## src/rtl/rot_ctrl.sv

```systemverilog
// rot_ctrl: rotation core sequencer between the register block and the DMA port.
//
// On a START rising edge the image configuration is latched and the source image
// is walked pixel by pixel in row-major order. Every pixel costs one DMA read from
// the source image followed by one DMA write to its rotated destination address.
//
// Ports:
//   I_ROTCTRL_CLK / I_ROTCTRL_RESET  clock, asynchronous active-high reset
//   I_ROTCTRL_START                  start request (rising edge only)
//   I_ROTCTRL_SRST                   synchronous soft reset
//   I_ROTCTRL_SRC_IMG/DST_IMG        source / destination byte base addresses
//   I_ROTCTRL_IMG_H/IMG_W            source height / width
//   I_ROTCTRL_MODE/DIR               rotation amount and direction
//   I_ROTCTRL_INTR_MASK/INTR_CLEAR   interrupt mask, status flag clear
//   I_ROTCTRL_DMA_ACK/DMA_RDATA      DMA accept strobe and read pixel
//   O_ROTCTRL_DMA_*                  DMA request, direction, address, write pixel
//   O_ROTCTRL_NEW_H/NEW_W            rotated dimensions
//   O_ROTCTRL_BUSY                   operation in progress
//   O_ROTCTRL_BEF_MASK/AFT_MASK      started / completed status flags
//   O_ROTCTRL_INTR                   registered interrupt
module rot_ctrl #(
  parameter int ADDR_W = 32,
  parameter int PIX_W  = 8,
  parameter int DIM_W  = 16
) (
  input  logic              I_ROTCTRL_CLK,
  input  logic              I_ROTCTRL_RESET,
  input  logic              I_ROTCTRL_START,
  input  logic              I_ROTCTRL_SRST,
  input  logic [ADDR_W-1:0] I_ROTCTRL_SRC_IMG,
  input  logic [ADDR_W-1:0] I_ROTCTRL_DST_IMG,
  input  logic [DIM_W-1:0]  I_ROTCTRL_IMG_H,
  input  logic [DIM_W-1:0]  I_ROTCTRL_IMG_W,
  input  logic [1:0]        I_ROTCTRL_MODE,
  input  logic              I_ROTCTRL_DIR,
  input  logic              I_ROTCTRL_INTR_MASK,
  input  logic              I_ROTCTRL_INTR_CLEAR,
  input  logic              I_ROTCTRL_DMA_ACK,
  input  logic [PIX_W-1:0]  I_ROTCTRL_DMA_RDATA,
  output logic              O_ROTCTRL_DMA_REQ,
  output logic              O_ROTCTRL_DMA_WR,
  output logic [ADDR_W-1:0] O_ROTCTRL_DMA_ADDR,
  output logic [PIX_W-1:0]  O_ROTCTRL_DMA_WDATA,
  output logic [DIM_W-1:0]  O_ROTCTRL_NEW_H,
  output logic [DIM_W-1:0]  O_ROTCTRL_NEW_W,
  output logic              O_ROTCTRL_BUSY,
  output logic              O_ROTCTRL_BEF_MASK,
  output logic              O_ROTCTRL_AFT_MASK,
  output logic              O_ROTCTRL_INTR
);

  localparam int BPP = PIX_W / 8;
  localparam logic [ADDR_W-1:0] BPP_A = ADDR_W'(BPP);
  localparam logic [ADDR_W-1:0] ONE_A = ADDR_W'(1);
  localparam logic [DIM_W-1:0]  ONE_D = DIM_W'(1);

  typedef enum logic [1:0] {S_IDLE, S_RD, S_WR, S_DONE} state_t;

  state_t            state_q, state_d;
  logic              start_prev_q, start_prev_d;
  logic [ADDR_W-1:0] src_q, src_d;
  logic [ADDR_W-1:0] dst_q, dst_d;
  logic [DIM_W-1:0]  h_q, h_d;
  logic [DIM_W-1:0]  w_q, w_d;
  logic [DIM_W-1:0]  r_q, r_d;
  logic [DIM_W-1:0]  c_q, c_d;
  logic [DIM_W-1:0]  new_h_q, new_h_d;
  logic [DIM_W-1:0]  new_w_q, new_w_d;
  logic [1:0]        rot_q, rot_d;
  logic [PIX_W-1:0]  pix_q, pix_d;
  logic              bef_q, bef_d;
  logic              aft_q, aft_d;
  logic              intr_q, intr_d;

  logic              start_rise;
  logic [1:0]        rot_in;
  logic              last_pix;
  logic [ADDR_W-1:0] rr, cc, hh, ww;
  logic [ADDR_W-1:0] src_off, dst_off, src_addr, dst_addr;

  // Zero-extend (or truncate) a dimension into address width so that all
  // offset arithmetic wraps modulo 2^ADDR_W.
  function automatic logic [ADDR_W-1:0] to_addr(input logic [DIM_W-1:0] v);
    return ADDR_W'(v);
  endfunction

  // Counter-clockwise turns are folded into clockwise quarter turns: -MODE mod 4.
  assign rot_in     = I_ROTCTRL_DIR ? (2'd0 - I_ROTCTRL_MODE) : I_ROTCTRL_MODE;
  assign start_rise = I_ROTCTRL_START & ~start_prev_q;
  assign last_pix   = (r_q == h_q - ONE_D) && (c_q == w_q - ONE_D);

  // Address generation from the current (r,c) and the latched geometry.
  always_comb begin
    rr      = to_addr(r_q);
    cc      = to_addr(c_q);
    hh      = to_addr(h_q);
    ww      = to_addr(w_q);
    src_off = rr * ww + cc;
    dst_off = '0;
    case (rot_q)
      2'd0:    dst_off = rr * ww + cc;
      2'd1:    dst_off = cc * hh + (hh - rr - ONE_A);
      2'd2:    dst_off = (hh - rr - ONE_A) * ww + (ww - cc - ONE_A);
      default: dst_off = (ww - cc - ONE_A) * hh + rr;
    endcase
    src_addr = src_q + src_off * BPP_A;
    dst_addr = dst_q + dst_off * BPP_A;
  end

  // Next-state and register update logic.
  always_comb begin
    state_d      = state_q;
    start_prev_d = I_ROTCTRL_START;
    src_d        = src_q;
    dst_d        = dst_q;
    h_d          = h_q;
    w_d          = w_q;
    r_d          = r_q;
    c_d          = c_q;
    new_h_d      = new_h_q;
    new_w_d      = new_w_q;
    rot_d        = rot_q;
    pix_d        = pix_q;
    bef_d        = bef_q;
    aft_d        = aft_q;
    intr_d       = ~I_ROTCTRL_INTR_MASK & (bef_q | aft_q);

    // Clear first so that a set event later in this block takes priority.
    if (I_ROTCTRL_INTR_CLEAR) begin
      bef_d = 1'b0;
      aft_d = 1'b0;
    end

    if (I_ROTCTRL_SRST) begin
      // Soft reset aborts the walk; any ACK in this cycle is dropped.
      state_d = S_IDLE;
      bef_d   = 1'b0;
      aft_d   = 1'b0;
    end else begin
      case (state_q)
        S_IDLE: begin
          if (start_rise) begin
            src_d   = I_ROTCTRL_SRC_IMG;
            dst_d   = I_ROTCTRL_DST_IMG;
            h_d     = I_ROTCTRL_IMG_H;
            w_d     = I_ROTCTRL_IMG_W;
            rot_d   = rot_in;
            r_d     = '0;
            c_d     = '0;
            new_h_d = rot_in[0] ? I_ROTCTRL_IMG_W : I_ROTCTRL_IMG_H;
            new_w_d = rot_in[0] ? I_ROTCTRL_IMG_H : I_ROTCTRL_IMG_W;
            bef_d   = 1'b1;
            aft_d   = 1'b0;
            if ((I_ROTCTRL_IMG_H == '0) || (I_ROTCTRL_IMG_W == '0)) begin
              state_d = S_DONE;
            end else begin
              state_d = S_RD;
            end
          end
        end
        S_RD: begin
          if (I_ROTCTRL_DMA_ACK) begin
            pix_d   = I_ROTCTRL_DMA_RDATA;
            state_d = S_WR;
          end
        end
        S_WR: begin
          if (I_ROTCTRL_DMA_ACK) begin
            if (last_pix) begin
              state_d = S_DONE;
            end else begin
              if (c_q == w_q - ONE_D) begin
                c_d = '0;
                r_d = r_q + ONE_D;
              end else begin
                c_d = c_q + ONE_D;
              end
              state_d = S_RD;
            end
          end
        end
        default: begin
          aft_d   = 1'b1;
          state_d = S_IDLE;
        end
      endcase
    end
  end

  always_ff @(posedge I_ROTCTRL_CLK or posedge I_ROTCTRL_RESET) begin
    if (I_ROTCTRL_RESET) begin
      state_q      <= S_IDLE;
      start_prev_q <= 1'b0;
      src_q        <= '0;
      dst_q        <= '0;
      h_q          <= '0;
      w_q          <= '0;
      r_q          <= '0;
      c_q          <= '0;
      new_h_q      <= '0;
      new_w_q      <= '0;
      rot_q        <= '0;
      pix_q        <= '0;
      bef_q        <= 1'b0;
      aft_q        <= 1'b0;
      intr_q       <= 1'b0;
    end else begin
      state_q      <= state_d;
      start_prev_q <= start_prev_d;
      src_q        <= src_d;
      dst_q        <= dst_d;
      h_q          <= h_d;
      w_q          <= w_d;
      r_q          <= r_d;
      c_q          <= c_d;
      new_h_q      <= new_h_d;
      new_w_q      <= new_w_d;
      rot_q        <= rot_d;
      pix_q        <= pix_d;
      bef_q        <= bef_d;
      aft_q        <= aft_d;
      intr_q       <= intr_d;
    end
  end

  // DMA request fields depend on the state only, so they stay stable until ACK.
  assign O_ROTCTRL_DMA_REQ   = (state_q == S_RD) || (state_q == S_WR);
  assign O_ROTCTRL_DMA_WR    = (state_q == S_WR);
  assign O_ROTCTRL_DMA_ADDR  = (state_q == S_RD) ? src_addr :
                               (state_q == S_WR) ? dst_addr : '0;
  assign O_ROTCTRL_DMA_WDATA = (state_q == S_WR) ? pix_q : '0;
  assign O_ROTCTRL_NEW_H     = new_h_q;
  assign O_ROTCTRL_NEW_W     = new_w_q;
  assign O_ROTCTRL_BUSY      = (state_q != S_IDLE);
  assign O_ROTCTRL_BEF_MASK  = bef_q;
  assign O_ROTCTRL_AFT_MASK  = aft_q;
  assign O_ROTCTRL_INTR      = intr_q;

endmodule

```

## config.mk

```make
export PLATFORM = ihp-sg13g2
export DESIGN_NAME = rot_ctrl
export DESIGN_NICKNAME = d
export VERILOG_FILES = /design/src/rtl/rot_ctrl.sv
export SDC_FILE = /design/constraint.sdc
export NUM_CORES = 2
export LEC_CHECK = 0
export ABC_AREA = 1
export BUFFER_PORTS_ARGS = -buffer_cell sg13g2_buf_2
export CAP_MARGIN = 10
export CORE_ASPECT_RATIO = 2
export CORE_MARGIN = 30
export CORE_UTILIZATION = 35
export CTS_CLUSTER_SIZE = 7
export DETAILED_ROUTE_END_ITERATION = 7
export GPL_TIMING_DRIVEN = 0
export SLEW_MARGIN = 0
export SYNTH_ARGS = -nofsm -noshare
export SYNTH_HDL_FRONTEND = slang
export SYNTH_SLANG_ARGS = --single-unit
```

## constraint.sdc

```tcl
create_clock -name I_ROTCTRL_CLK -period 14.9 [get_ports I_ROTCTRL_CLK]
set_clock_uncertainty 0.2 [all_clocks]
set_input_delay 2.98 -clock I_ROTCTRL_CLK [delete_from_list [all_inputs] [get_ports I_ROTCTRL_CLK]]
set_output_delay 2.98 -clock I_ROTCTRL_CLK [all_outputs]
set_load 0.01 [all_outputs]
```

==> results.ini <==
[grt]
grt_usage=0.129
grt_overflow_total=0
grt_pass1_vias=58300
antenna_found_initial=13
grt_pass1_wl_um=531000
grt_max_degree=9

[critical_path]
max_stage_delay_ns=0.39
crit_fanout=8
cp_common_cell=nand2_2
arrival_ns=8.48
startpoint_type=register
crit_slowest_cell=buf_1
worstSetupPathType=reg -> out
crit_path_end_kind=output pin
worstPathRequired_ns=11.72

[die]
taps=0
rows=208
die_w_um=454
die_area_mm2=0.385
core_mm2=0.309
ioPinCount=192
initial_core_util=0.351
die_h_um=848

[detailed_routing]
routed_wl_um=396000
dr_total_vias=70200
drtIter0Drc=7826
drt_pass1_iterations=7
wl_per_cell_um=35.6
drcViolationCount=0
ant_nets=0
viasPerCell=6.30

[sta]
setup_viol=0
post-route-period-util=0.782
fin_setup_tns_ns=0
tightest_slew_ns=0.977
fin_crit_ns=11.66
drv_fanout=1
max_freq_mhz=85.8
maxSlewViolCount=0
finalHoldViolations=0
relSlewSlack=0.610
rsz0062_at_grt=no

[placement]
portBuffers=189
place_hpwl_um=357000
place_congestion=0.588

[clock_network]
clk_pin_slew_ns=0.03
cts_made_buffers=41
cts-htree-levels=5
root_buffer=buf_16
postCtsSetupRepairBufs=0
cts_max_path_buffers=3
cts_resized=0
holdBufCountCts=0
cts_tree=built
cts.sinks=176
clk_latency_ns=0.30

[finish]
regArea_mm2=0.00862
nets=11200
multi_input_area_mm2=0.0852
fin_util=0.371
drive_above_1_share=0.101
fill_cells=21400
area_growth_pct=5.65

[yosys]
synthCells=10600
netlist_area_mm2=0.109
seq_area_frac_synth=0.0793
syn_nets=10700
ys_types=41
ys_seq_elements=176
yosysWarnings=1
synth_area_per_cell_um2=10.3

[outcome]
run_status=finished with violations
failed_checks=max-fanout violations

[hold_path]
hp-class=reg -> reg

[job]
drv_cap=0

final cells by class:
type / count / share of cell area
Antenna cell: 6 / 0.000284
Buffer: 598 / 0.0715
Clock buffer: 41 / 0.0162
Clock inverter: 16 / 0.000758
Inverter: 1159 / 0.0581
Multi-Input combinational cell: 8619 / 0.742
Sequential cell: 176 / 0.0751
Timing Repair Buffer: 527 / 0.0363
Yosys cell counts:
cell           instances  area (um^2)
inv_2                 53          385
dfrbpq_1             176         8620
nor3_1                35          318
xor2_1              1018        14800
buf_4                 66          958
a21oi_1              607         5510
a221oi_1               5         72.6
nor2_2                67          729
a21o_1               181         2300
buf_16                51         2310
o21ai_1              506         4590
nor2_1               989         7180
nand2b_2              17          247
a22oi_1               61          662
or2_1                 27          245
nor2b_2               13          165
buf_2                148         1340
nor2b_1              258         2340
and3_1                 1         12.7
dlygate4sd2_1          1         14.5
inv_4                 18          196
nand4_1               11          120
nor3_2                 2         32.7
inv_8                  7          127
inv_1               1078         5870
buf_8                 72         1700
inv_16                 3          103
and2_1               231         2100
or2_2                  1         10.9
xnor2_1              926        13400
a21oi_2               19          276
nand2_1             2190        15900
or4_1                  1         14.5
buf_1                260         1890
nand3b_1              39          495
mux2_1                22          399
nand2_2              355         3860
nand2b_1             299         2710
or3_1                  1         12.7
nand3_1              726         6590
nor4_1                11          120
sequential cells by signal, indices dropped and copies added, names as in the netlist, 8 cells and up:
register         flops
dst_q               32
h_q                 16
src_q               32
r_q                 16
O_ROTCTRL_NEW_W     16
pix_q                8
c_q                 16
O_ROTCTRL_NEW_H     16
w_q                 16
kinds of logic after synthesis:
group                     after synthesis  share of synthesized area
and+or+nand+nor                      5274                      0.397
xor gates and xnor gates             1944                      0.260
buffers and inverters                1757                      0.137
AOI/OAI and AO/OA                    1379                      0.123
DFF                                   176                     0.0793
muxes                                  22                    0.00367
cell usage in the layout, fill, tap and decap left out, types with 6 or more instances in the layout:
master	n
buf_4	66
buf_16	92
inv_1	1094
a21oi_1	607
a21o_1	181
nor2_2	67
nor2_1	989
buf_2	337
nand3_1	726
nor4_1	11
or2_1	27
nand2_1	2190
and2_1	231
inv_4	18
xnor2_1	926
xor2_1	1018
dfrbpq_1	176
inv_8	7
a22oi_1	61
o21ai_1	506
inv_2	53
nand2_2	355
antennanp	6
nand2b_2	17
nor3_1	35
nand2b_1	299
nor2b_2	13
nand3b_1	39
nand4_1	11
nor2b_1	258
buf_8	72
a21oi_2	19
buf_1	598
mux2_1	22
per-stage QoR:
step / setup slack (ns) / hold WS (ns) / std cells / instance area [um^2]
2_1_floorplan: 6.42 / 0.0692 / 10600 / 109000
3_3_place_gp: 4.50 / 0.0787 / 10700 / 110000
3_5_place_dp: 3.62 / 0.0825 / 11100 / 113000
4_1_cts: 3.15 / 0.0910 / 11100 / 115000
5_1_grt: 2.40 / 0.111 / 11100 / 115000
6_report: 3.24 / 0.0884 / 11100 / 115000
worst paths after layout:
| check | from | end | slack (ns) | cells after the start |
|---|---|---|---|---|
| max in group asynchronous | I_ROTCTRL_RESET | O_ROTCTRL_BEF_MASK | 10.09 | 7 |
| max reg2reg | h_q[0] | dst_q[26] | 7.61 | 40 |
| min in group asynchronous | I_ROTCTRL_RESET | pix_q[6] | 3.44 | 4 |
| min reg2reg | pix_q[6] | pix_q[6] | 0.09 | 2 |
| max | w_q[0] | O_ROTCTRL_DMA_ADDR[31] | 3.24 | 73 |
| min | pix_q[6] | pix_q[6] | 0.09 | 2 |
layer usage:
metal / global-route usage / part of all wire / vias to the layer above / routed length [um]
Metal1: - / - / 33800 / -
Metal2: 0.342 / 0.46 / 31000 / 183000
Metal3: 0.123 / 0.27 / 5215 / 106000
Metal4: 0.0842 / 0.27 / 187 / 106000
Metal5: 0 / 0.0019 / - / 758
critical path: cells and delay by family, from the launching register on:
family / cells / cell delay [ns]
AO/OA/AOI/OAI: 3 / 0.49
buffers and inverters: 17 / 2.38
flip-flops: 1 / 0.18
AND/OR/NAND/NOR: 53 / 5.09
Power is not shown: default switching activity piles up to over one toggle a cycle in this logic, so the estimate is an artifact.
